$ cat config.mk
export PLATFORM = asap7
export DESIGN_NAME = alu_dispatch_flat
export DESIGN_NICKNAME = d
export VERILOG_FILES = /design/src/rtl/alu_pkg.sv /design/src/rtl/alu_dispatch_if.sv /design/src/rtl/alu_regfile.sv /design/src/rtl/alu_dispatch.sv /design/src/flat_wrapper.sv
export SDC_FILE = /design/constraint.sdc
export NUM_CORES = 1
export LEC_CHECK = 0
export ABC_AREA = 1
export BUFFER_PORTS_ARGS = -buffer_cell BUFx4_ASAP7_75t_R
export CAP_MARGIN = 10
export CORE_ASPECT_RATIO = 1.1
export CORE_UTILIZATION = 58
export CORNER = WC
export DETAILED_ROUTE_END_ITERATION = 8
export GPL_TIMING_DRIVEN = 1
export MAX_ROUTING_LAYER = M5
export PLACE_DENSITY = 0.89
export SLEW_MARGIN = 20
export SYNTH_ARGS = -nofsm -noshare
export SYNTH_HDL_FRONTEND = slang
export SYNTH_SLANG_ARGS = --single-unit
$ cat constraint.sdc
# times in ps, capacitances in fF
create_clock -name clk -period 1420 [get_ports clk]
set_clock_uncertainty 15 [all_clocks]
set_input_delay 142 -clock clk [delete_from_list [all_inputs] [get_ports clk]]
set_output_delay 142 -clock clk [all_outputs]
set_load 2 [all_outputs]
$ cat src/rtl/alu_pkg.sv
// alu_pkg: opcodes, error codes, FSM states and instruction field offsets shared by dispatch and ALU
package alu_pkg;
  localparam logic [3:0] OPC_ADD  = 4'h0;
  localparam logic [3:0] OPC_SUB  = 4'h1;
  localparam logic [3:0] OPC_MULT = 4'h2;
  localparam logic [3:0] OPC_AND  = 4'h3;
  localparam logic [3:0] OPC_DIV  = 4'h4;
  localparam logic [3:0] OPC_MOD  = 4'h5;
  localparam logic [3:0] OPC_LT   = 4'h6;
  localparam logic [3:0] OPC_LE   = 4'h7;
  localparam logic [3:0] OPC_NOP  = 4'h8;
  localparam logic [1:0] ERR_NONE    = 2'b00;
  localparam logic [1:0] ERR_DIV0    = 2'b01;
  localparam logic [1:0] ERR_ILLEGAL = 2'b10;
  localparam int OPC_LSB = 12;
  localparam int RD_LSB  = 9;
  localparam int RS1_LSB = 6;
  localparam int RS2_LSB = 3;
  typedef enum logic [1:0] {S_IDLE, S_EXEC, S_WB, S_ERR} state_t;
endpackage

$ cat src/rtl/alu_dispatch_if.sv
// alu_dispatch_if: instruction, load, ALU and result/error signals of the dispatcher
interface alu_dispatch_if #(parameter int DATA_W = 16, parameter int AW = 3, parameter int OPC_W = 4);
  logic              in_valid;
  logic              in_ready;
  logic [15:0]       in_instr;
  logic              wr_en;
  logic [AW-1:0]     wr_addr;
  logic [DATA_W-1:0] wr_data;
  logic              wr_ready;
  logic [OPC_W-1:0]  alu_operator;
  logic [DATA_W-1:0] alu_op1;
  logic [DATA_W-1:0] alu_op2;
  logic [DATA_W-1:0] alu_out;
  logic              res_valid;
  logic [DATA_W-1:0] res_data;
  logic [AW-1:0]     res_rd;
  logic              err_valid;
  logic [1:0]        err_code;
  logic              busy;
  logic [15:0]       op_count;
  modport slave (
    input  in_valid, in_instr, wr_en, wr_addr, wr_data, alu_out,
    output in_ready, wr_ready, alu_operator, alu_op1, alu_op2,
           res_valid, res_data, res_rd, err_valid, err_code, busy, op_count
  );
  modport master (
    output in_valid, in_instr, wr_en, wr_addr, wr_data, alu_out,
    input  in_ready, wr_ready, alu_operator, alu_op1, alu_op2,
           res_valid, res_data, res_rd, err_valid, err_code, busy, op_count
  );
endinterface

$ cat src/rtl/alu_regfile.sv
// alu_regfile: NREG x DATA_W register file, one write port, two async read ports, async clear
module alu_regfile #(parameter int DATA_W = 16, parameter int NREG = 8, parameter int AW = 3) (
  input  logic              clk,
  input  logic              rst,
  input  logic              we,
  input  logic [AW-1:0]     waddr,
  input  logic [DATA_W-1:0] wdata,
  input  logic [AW-1:0]     ra1,
  input  logic [AW-1:0]     ra2,
  output logic [DATA_W-1:0] rd1,
  output logic [DATA_W-1:0] rd2
);
  logic [DATA_W-1:0] mem [NREG];
  always_ff @(posedge clk or posedge rst)
    if (rst) mem <= '{default: '0};
    else if (we) mem[waddr] <= wdata;
  assign rd1 = mem[ra1];
  assign rd2 = mem[ra2];
endmodule

$ cat src/rtl/alu_dispatch.sv
// alu_dispatch: accepts ALU instructions, fetches operands, drives the ALU and writes results back
module alu_dispatch import alu_pkg::*; #(
  parameter int DATA_W = 16,
  parameter int NREG   = 8,
  parameter int AW     = 3,
  parameter int OPC_W  = 4
) (
  input logic clk,
  input logic rst,
  alu_dispatch_if.slave bus
);
  state_t state, nxt;
  logic [3:0] opc, in_opc;
  logic [AW-1:0] rd, res_rd_q;
  logic [DATA_W-1:0] op1_q, op2_q, rd1, rd2, res_q;
  logic [1:0] ecode, ecode_nxt;
  logic [15:0] cnt;
  logic accept, exec, wb, div0;
  assign in_opc = bus.in_instr[OPC_LSB +: 4];
  assign accept = bus.in_valid && state == S_IDLE;
  assign exec = state == S_EXEC;
  assign wb = state == S_WB;
  assign div0 = (opc == OPC_DIV || opc == OPC_MOD) && op2_q == '0;
  assign ecode_nxt = (state == S_IDLE) ? ERR_ILLEGAL : ERR_DIV0;
  always_comb begin
    nxt = state;
    case (state)
      S_IDLE:  nxt = accept ? (in_opc[3] ? S_ERR : S_EXEC) : S_IDLE;
      S_EXEC:  nxt = div0 ? S_ERR : S_WB;
      default: nxt = S_IDLE;
    endcase
  end
  always_ff @(posedge clk or posedge rst)
    if (rst) begin
      state    <= S_IDLE;
      opc      <= '0;
      rd       <= '0;
      op1_q    <= '0;
      op2_q    <= '0;
      res_q    <= '0;
      res_rd_q <= '0;
      ecode    <= ERR_NONE;
      cnt      <= '0;
    end else begin
      state <= nxt;
      if (accept) begin
        opc   <= in_opc;
        rd    <= bus.in_instr[RD_LSB +: AW];
        op1_q <= rd1;
        op2_q <= rd2;
      end
      // a zero-divisor result is dropped here so res_data keeps its previous value
      if (exec && nxt == S_WB) begin
        res_q    <= bus.alu_out;
        res_rd_q <= rd;
      end
      if (nxt == S_ERR) ecode <= ecode_nxt;
      if (wb) cnt <= cnt + 16'd1;
    end
  alu_regfile #(.DATA_W(DATA_W), .NREG(NREG), .AW(AW)) u_rf (
    .clk   (clk),
    .rst   (rst),
    .we    (wb || (bus.wr_en && bus.wr_ready)),
    .waddr (wb ? res_rd_q : bus.wr_addr),
    .wdata (wb ? res_q : bus.wr_data),
    .ra1   (bus.in_instr[RS1_LSB +: AW]),
    .ra2   (bus.in_instr[RS2_LSB +: AW]),
    .rd1   (rd1),
    .rd2   (rd2)
  );
  assign bus.in_ready     = state == S_IDLE;
  assign bus.busy         = state != S_IDLE;
  assign bus.wr_ready     = !wb;
  assign bus.alu_operator = exec ? OPC_W'(opc) : OPC_W'(OPC_NOP);
  assign bus.alu_op1      = exec ? op1_q : '0;
  assign bus.alu_op2      = exec ? op2_q : '0;
  assign bus.res_valid    = wb;
  assign bus.res_data     = res_q;
  assign bus.res_rd       = res_rd_q;
  assign bus.err_valid    = state == S_ERR;
  assign bus.err_code     = ecode;
  assign bus.op_count     = cnt;
endmodule

$ cat src/flat_wrapper.sv
// flat-port wrapper written by rule: the top's interface ports become plain ports
module alu_dispatch_flat import alu_pkg::*;
#(
  parameter int DATA_W = 16,
  parameter int NREG   = 8,
  parameter int AW     = 3,
  parameter int OPC_W  = 4
)
  (clk, rst, bus_in_valid, bus_in_instr, bus_wr_en, bus_wr_addr, bus_wr_data, bus_alu_out, bus_in_ready, bus_wr_ready, bus_alu_operator, bus_alu_op1, bus_alu_op2, bus_res_valid, bus_res_data, bus_res_rd, bus_err_valid, bus_err_code, bus_busy, bus_op_count);
  alu_dispatch_if #(.DATA_W(DATA_W), .AW(AW), .OPC_W(OPC_W)) bus_i ();
  input logic clk;
  input logic rst;
  input wire logic [$bits(bus_i.in_valid)-1:0] bus_in_valid;
  input wire logic [$bits(bus_i.in_instr)-1:0] bus_in_instr;
  input wire logic [$bits(bus_i.wr_en)-1:0] bus_wr_en;
  input wire logic [$bits(bus_i.wr_addr)-1:0] bus_wr_addr;
  input wire logic [$bits(bus_i.wr_data)-1:0] bus_wr_data;
  input wire logic [$bits(bus_i.alu_out)-1:0] bus_alu_out;
  output wire logic [$bits(bus_i.in_ready)-1:0] bus_in_ready;
  output wire logic [$bits(bus_i.wr_ready)-1:0] bus_wr_ready;
  output wire logic [$bits(bus_i.alu_operator)-1:0] bus_alu_operator;
  output wire logic [$bits(bus_i.alu_op1)-1:0] bus_alu_op1;
  output wire logic [$bits(bus_i.alu_op2)-1:0] bus_alu_op2;
  output wire logic [$bits(bus_i.res_valid)-1:0] bus_res_valid;
  output wire logic [$bits(bus_i.res_data)-1:0] bus_res_data;
  output wire logic [$bits(bus_i.res_rd)-1:0] bus_res_rd;
  output wire logic [$bits(bus_i.err_valid)-1:0] bus_err_valid;
  output wire logic [$bits(bus_i.err_code)-1:0] bus_err_code;
  output wire logic [$bits(bus_i.busy)-1:0] bus_busy;
  output wire logic [$bits(bus_i.op_count)-1:0] bus_op_count;
  assign bus_i.in_valid = bus_in_valid;
  assign bus_i.in_instr = bus_in_instr;
  assign bus_i.wr_en = bus_wr_en;
  assign bus_i.wr_addr = bus_wr_addr;
  assign bus_i.wr_data = bus_wr_data;
  assign bus_i.alu_out = bus_alu_out;
  assign bus_in_ready = bus_i.in_ready;
  assign bus_wr_ready = bus_i.wr_ready;
  assign bus_alu_operator = bus_i.alu_operator;
  assign bus_alu_op1 = bus_i.alu_op1;
  assign bus_alu_op2 = bus_i.alu_op2;
  assign bus_res_valid = bus_i.res_valid;
  assign bus_res_data = bus_i.res_data;
  assign bus_res_rd = bus_i.res_rd;
  assign bus_err_valid = bus_i.err_valid;
  assign bus_err_code = bus_i.err_code;
  assign bus_busy = bus_i.busy;
  assign bus_op_count = bus_i.op_count;
  alu_dispatch #(.DATA_W(DATA_W), .NREG(NREG), .AW(AW), .OPC_W(OPC_W)) u_core (.clk(clk), .rst(rst), .bus(bus_i));
endmodule
==> results.sh, run 1 <==
export IMPL_worst_r2r_path_depth=9
export IMPL_port_buffers=129
export IMPL_post_cts_resized_instances=0
export IMPL_routed_wirelength_mm=4.48
export IMPL_worst_endpoint_required_ps=1512
export IMPL_critPathCaptureType="register"
export IMPL_p_per_area_nw_per_um2=3120
export IMPL_cts_max_path_buffers=3
export IMPL_ctsHoldBuffers=0
export IMPL_fp_dieW_um=19.9
export IMPL_cap_violations=0
export IMPL_grt_util_all_layers=0.162
export IMPL_timing_worst_slew_pin_value_ps=256
export IMPL_vias_in_the_first_global_route=13400
export IMPL_timing_worst_setup_path_type="register to register"
export IMPL_first_pass_iters=4
export IMPL_worstPathArrival_ps=931
export IMPL_area_sequential_um2=78.1
export IMPL_mappedNetlistArea_um2=204
export IMPL_design_final_nets=1813
export IMPL_detail_route_vias_per_cell=7.55
export IMPL_wl_per_cell_um=2.34
export IMPL_violation_count_after_the_first_detailed_routing_iteration=297
export IMPL_std_cell_rows=72
export IMPL_total_clock_buffers_created_by_cts=26
export IMPL_final_fill_count=1607
export IMPL_areaGrowthSynthToFinish_pct=12.6
export IMPL_cts_post_setup_buffers_inserted=0
export IMPL_design_core_area_um2=346
export IMPL_ys_async_sr_fraction=1.00
export IMPL_clkSinkCount=206
export IMPL_num_io_pins=133
export IMPL_fin_crit_ps=839
export IMPL_grt_pass1_wl_mm=6.95
export IMPL_setup_worst_path_start_class="register"
export IMPL_drv_slew=0
export IMPL_routed_via_count=14500
export IMPL_crit_path_setup_slack_layout_ps=581
export IMPL_clkSlewWorstSetupHoldPaths_ps=23
export IMPL_fin_total_pwr_uw=716
export IMPL_grt_overflow_total=0
export IMPL_post_route_util=0.663
export IMPL_initial_cell_density_of_the_core=0.589
export IMPL_ir_drop_mv=0.977
export IMPL_clkLatencyLatePin_ps=148
export IMPL_place_worst_setup_slack_ps=597
export IMPL_route_antenna_remaining_nets=0
export IMPL_setup_viol_count_final=0
export IMPL_antenna_cells=0
export IMPL_fmax_ghz=1.19
export IMPL_unrepaired_setup_endpoints_after_global_routing="no"
export IMPL_netlist_area_leader_share=0.383
export IMPL_place_hpwl_mm=2.94
export IMPL_run_status="completed"
export IMPL_synth_top_cell_by_area="DFFASRHQNx1"
export IMPL_fin_tns_setup_ps=0
export IMPL_holdPathStages=3
export IMPL_final_hold_viol_count=0
export IMPL_final_worst_path_cycle_share=0.591
export IMPL_max_slew_margin_rel=0.200
export IMPL_grt_start_max_net_pins=91
export IMPL_ys_dominant_reg_cell="DFFASRHQNx1"
export IMPL_clock_tree_root_cell="BUFx4"
export IMPL_cts_tree="built"
export IMPL_weighted_congestion_at_the_end_of_routability_driven_global_placement=0.635
export IMPL_number_of_cells_in_the_design_after_placement=1866
export IMPL_cts_htree_levels=1
export IMPL_postSynthAreaPerCell_um2=0.136
export IMPL_synth_seq_cells=206
export IMPL_final_cells=1919
export IMPL_yosysMostFrequentCell="AO21x1"
export IMPL_synth_warnings=1
export IMPL_route_detailed_drc=0
export IMPL_post_synth_num_cell_types=26
export IMPL_synth_area_leaders="DFFASRHQNx1 38%, AO21x1 12%, NAND3x1 10%"
export IMPL_count_of_mapped_cells_out_of_synthesis=1504
export IMPL_power_leakage_uw=2.07
export IMPL_multi_input_area_um2=108
export IMPL_final_layout_size_suffix_gt1_frac=0.172
export IMPL_chipHeight_um=21.7
export IMPL_critical_path_peak_fanout=35
export IMPL_dieArea_um2=431
export IMPL_synth_seq_area_share=0.383
export IMPL_ys_top_cells_by_count="279 x AO21x1, 206 x DFFASRHQNx1, 184 x NAND2x1"
export IMPL_hold_path_class="primary input to register"
stage by stage:
step	instance area (µm²)	hold slack [ps]
floorplan	213	65.0
global placement	220	68.7
detailed placement	220	69.3
CTS	228	13.3
global route	230	7.40
finish	230	15.7
cell families after synthesis:
logic type | Yosys count | synth area share
AOI/OAI and AO/OA | 554 | 0.272
and+or+nand+nor | 457 | 0.248
other | 1 | 0.000214
buffers and inverters | 277 | 0.0899
DFF | 206 | 0.383
xor gates and xnor gates | 9 | 0.00708
cell type report:
cell class              instances  area share
repair buffers                158      0.0741
inverters                     140      0.0276
multi-input cells            1020       0.468
clock buffers                  45      0.0326
tie cells                     206      0.0392
well taps                     144      0.0183
flip-flops and latches        206       0.340
sequential cells by signal, indices dropped and copies added, names as in the netlist:
| name | count |
|---|---|
| u_core.bus.err_code | 2 |
| u_core.bus.op_count | 16 |
| u_core.bus.res_data | 16 |
| u_core.bus.res_rd | 3 |
| u_core.op1_q | 16 |
| u_core.op2_q | 16 |
| u_core.opc | 4 |
| u_core.rd | 3 |
| u_core.state | 2 |
| u_core.u_rf.mem | 128 |
final timing paths:
kind / endpoint / slack, ps / start
min: u_core.bus.res_data[0] / 16 / bus_alu_out[0]
max: u_core.u_rf.mem[41] / 581 / u_core.state[1]
max in group asynchronous: u_core.bus.res_data[2] / 1105 / rst
min in group asynchronous: u_core.bus.err_code[1] / 25 / rst
min reg2reg: u_core.bus.err_code[1] / 70 / u_core.bus.err_code[1]
max reg2reg: u_core.u_rf.mem[41] / 581 / u_core.state[1]
cell usage in the layout (no fill, tap or decap), types with 4 or more instances in the layout:
| cell type | count |
|---|---|
| INVx1 | 131 |
| OA21x2 | 66 |
| BUFx3 | 5 |
| BUFx2 | 16 |
| DFFASRHQNx1 | 206 |
| BUFx8 | 33 |
| AND2x2 | 11 |
| BUFx4 | 132 |
| XOR2x2 | 9 |
| INVx2 | 5 |
| AO21x1 | 279 |
| BUFx5 | 4 |
| AOI21x1 | 36 |
| NOR2x1 | 77 |
| NAND3x1 | 132 |
| TIEHIx1 | 206 |
| AND3x1 | 40 |
| NAND2x1 | 184 |
| NOR3x1 | 5 |
| OAI21x1 | 172 |
critical path, cell delays in order, from the launching register on:
cell	delay, ps
DFFASRHQNx1	141
INVx3	28
NAND2x2	45
BUFx2	135
OAI21x1	64
INVx2	42
AND2x2	103
BUFx2	142
NAND3x1	34
NAND2x1	24
routing by layer:
layer	vias to the layer above	GRT usage	wire, µm
M7	-	-	0
M6	0	-	0
M5	0	0.0382	200
M4	159	0.0308	660
M3	1232	0.269	2340
M2	7816	0.266	1280
M1	5285	-	-
where the power goes:
part	switching [µW]	leakage, µW	internal (µW)	total, µW
combinational	186	1.46	129	317
sequential	54.8	0.467	217	272
clock	47.9	0.141	79.2	127
total	289	2.07	426	716
Power figures use the tool's default switching activity.
==> run 2, diff against run 1 <==
==> constraint.sdc (replaced) <==
# times in ps, capacitances in fF
create_clock -name clk -period 810 [get_ports clk]
set_clock_uncertainty 15 [all_clocks]
set_input_delay 81 -clock clk [delete_from_list [all_inputs] [get_ports clk]]
set_output_delay 81 -clock clk [all_outputs]
set_load 2 [all_outputs]
==> results.sh, run 2 (same netlist as run 1, synthesis figures left out) <==
export IMPL_run_status="completed"
export IMPL_setup_worst_path_start_class="register"
export IMPL_grt_start_max_net_pins=79
export IMPL_port_buffers=129
export IMPL_final_cells=1968
export IMPL_clkSlewWorstSetupHoldPaths_ps=25
export IMPL_setup_viol_count_final=0
export IMPL_place_worst_setup_slack_ps=160
export IMPL_holdPathStages=5
export IMPL_dieArea_um2=431
export IMPL_detailed_routing_wirelength_on_m2_mm=1.36
export IMPL_total_switching_power_uw=507
export IMPL_ir_drop_mv=1.89
export IMPL_cts_tree="built"
export IMPL_grt_pass1_wl_mm=7.03
export IMPL_chipHeight_um=21.7
export IMPL_timing_worst_setup_path_type="register to primary output"
export IMPL_post_cts_resized_instances=0
export IMPL_weighted_congestion_at_the_end_of_routability_driven_global_placement=0.648
export IMPL_p_per_area_nw_per_um2=5300
export IMPL_area_sequential_um2=78.1
export IMPL_multi_input_area_um2=108
export IMPL_detail_route_vias_per_cell=7.50
export IMPL_routed_via_count=14800
export IMPL_fin_crit_ps=696
export IMPL_cts_htree_levels=1
export IMPL_clkLatencyLatePin_ps=148
export IMPL_antenna_cells=0
export IMPL_power_switching_fraction=0.411
export IMPL_power_share_sequential=0.388
export IMPL_worst_r2r_path_depth=9
export IMPL_grt_util_all_layers=0.164
export IMPL_hold_path_class="primary input to register"
export IMPL_fin_tns_setup_ps=0
export IMPL_route_antenna_remaining_nets=0
export IMPL_first_pass_iters=4
export IMPL_total_clock_buffers_created_by_cts=25
export IMPL_wl_per_cell_um=2.29
export IMPL_m3WireLength_mm=2.38
export IMPL_vias_in_the_first_global_route=13400
export IMPL_design_final_nets=1863
export IMPL_cap_violations=0
export IMPL_num_io_pins=133
export IMPL_worst_endpoint_required_ps=714
export IMPL_crit_path_setup_slack_layout_ps=114
export IMPL_largest_register="u_core.u_rf.mem"
export IMPL_final_worst_path_cycle_share=0.859
export IMPL_unrepaired_setup_endpoints_after_global_routing="no"
export IMPL_critPathCaptureType="primary output"
export IMPL_final_hold_viol_count=0
export IMPL_drv_slew=0
export IMPL_timing_worst_slew_pin_value_ps=248
export IMPL_number_of_cells_in_the_design_after_placement=1871
export IMPL_design_core_area_um2=346
export IMPL_wl_m4_um=615
export IMPL_fp_dieW_um=19.9
export IMPL_cts_max_path_buffers=3
export IMPL_worst_hold_slack_ps=6.80
export IMPL_power_leakage_uw=2.09
export IMPL_p_int_uw=723
export IMPL_commonest_cells_after_routing_fill_and_taps_aside="279 x AO21x1, 206 x DFFASRHQNx1, 206 x TIEHIx1"
export IMPL_clock_tree_root_cell="BUFx4"
export IMPL_initial_cell_density_of_the_core=0.589
export IMPL_route_detailed_drc=0
export IMPL_combPwrFrac=0.452
export IMPL_std_cell_rows=72
export IMPL_layout_cells_most_common="AO21x1"
export IMPL_routed_wirelength_mm=4.52
export IMPL_largest_register_ffs=128
export IMPL_critical_path_peak_fanout=27
export IMPL_max_slew_margin_rel=0.226
export IMPL_fin_total_pwr_uw=1230
export IMPL_areaGrowthSynthToFinish_pct=13.9
export IMPL_fmax_ghz=1.44
export IMPL_clkSinkCount=206
export IMPL_final_layout_size_suffix_gt1_frac=0.194
export IMPL_violation_count_after_the_first_detailed_routing_iteration=519
export IMPL_final_fill_count=1578
export IMPL_place_hpwl_mm=2.97
export IMPL_power_frac_clock=0.160
export IMPL_worstPathArrival_ps=600
export IMPL_grt_overflow_total=0
-- run 2: path summary, 6_finish.rpt --
kind	slack, ps	end	start
max	114	bus_wr_ready	u_core.state[1]
min	7	u_core.bus.res_data[9]	bus_alu_out[9]
max reg2reg	123	u_core.u_rf.mem[79]	u_core.state[1]
min reg2reg	63	u_core.bus.res_rd[2]	u_core.rd[2]
max in group asynchronous	512	u_core.u_rf.mem[100]	rst
min in group asynchronous	18	u_core.opc[3]	rst
-- run 2: per-stage QoR --
step / area, µm² / util
floorplan: 213 / -
global placement: 221 / 0.638
detailed placement: 221 / 0.638
CTS: 231 / 0.667
global route: 232 / 0.671
finish: 232 / 0.671
-- run 2: timing repair --
item,CTS,global route
setup buffers,0,0
endpoints found under the hold margin,100,0
hold buffers,48,0
-- run 2: power groups by stage --
stage	combinational (µW)	sequential, µW	clock, µW
finish	557	478	197
global route	582	483	205
CTS	551	475	196
detailed placement	545	480	0
global placement	534	477	0
floorplan	480	461	0
-- run 2: area by class of cell --
| class | count | share of cell area |
|---|---|---|
| Timing Repair Buffer | 209 | 0.0892 |
| Inverter | 140 | 0.0275 |
| Clock buffer | 42 | 0.0270 |
| Clock inverter | 1 | 0.000502 |
| Multi-Input combinational cell | 1020 | 0.463 |
| Tie cell | 206 | 0.0388 |
| Tap cell | 144 | 0.0181 |
| Sequential cell | 206 | 0.336 |
-- run 2: metal layers --
layer | global-route usage | share of wire | vias to the layer above
M7 | - | 0 | -
M6 | - | 0 | 0
M5 | 0.0305 | 0.035 | 0
M4 | 0.0226 | 0.14 | 154
M3 | 0.273 | 0.53 | 1216
M2 | 0.287 | 0.30 | 7998
M1 | - | - | 5384
-- run 2: critical path, cell delays in order, from the launching register on --
cell         delay, ps
DFFASRHQNx1        143
INVx3               29
NAND2x2             66
BUFx2              125
BUFx4               80
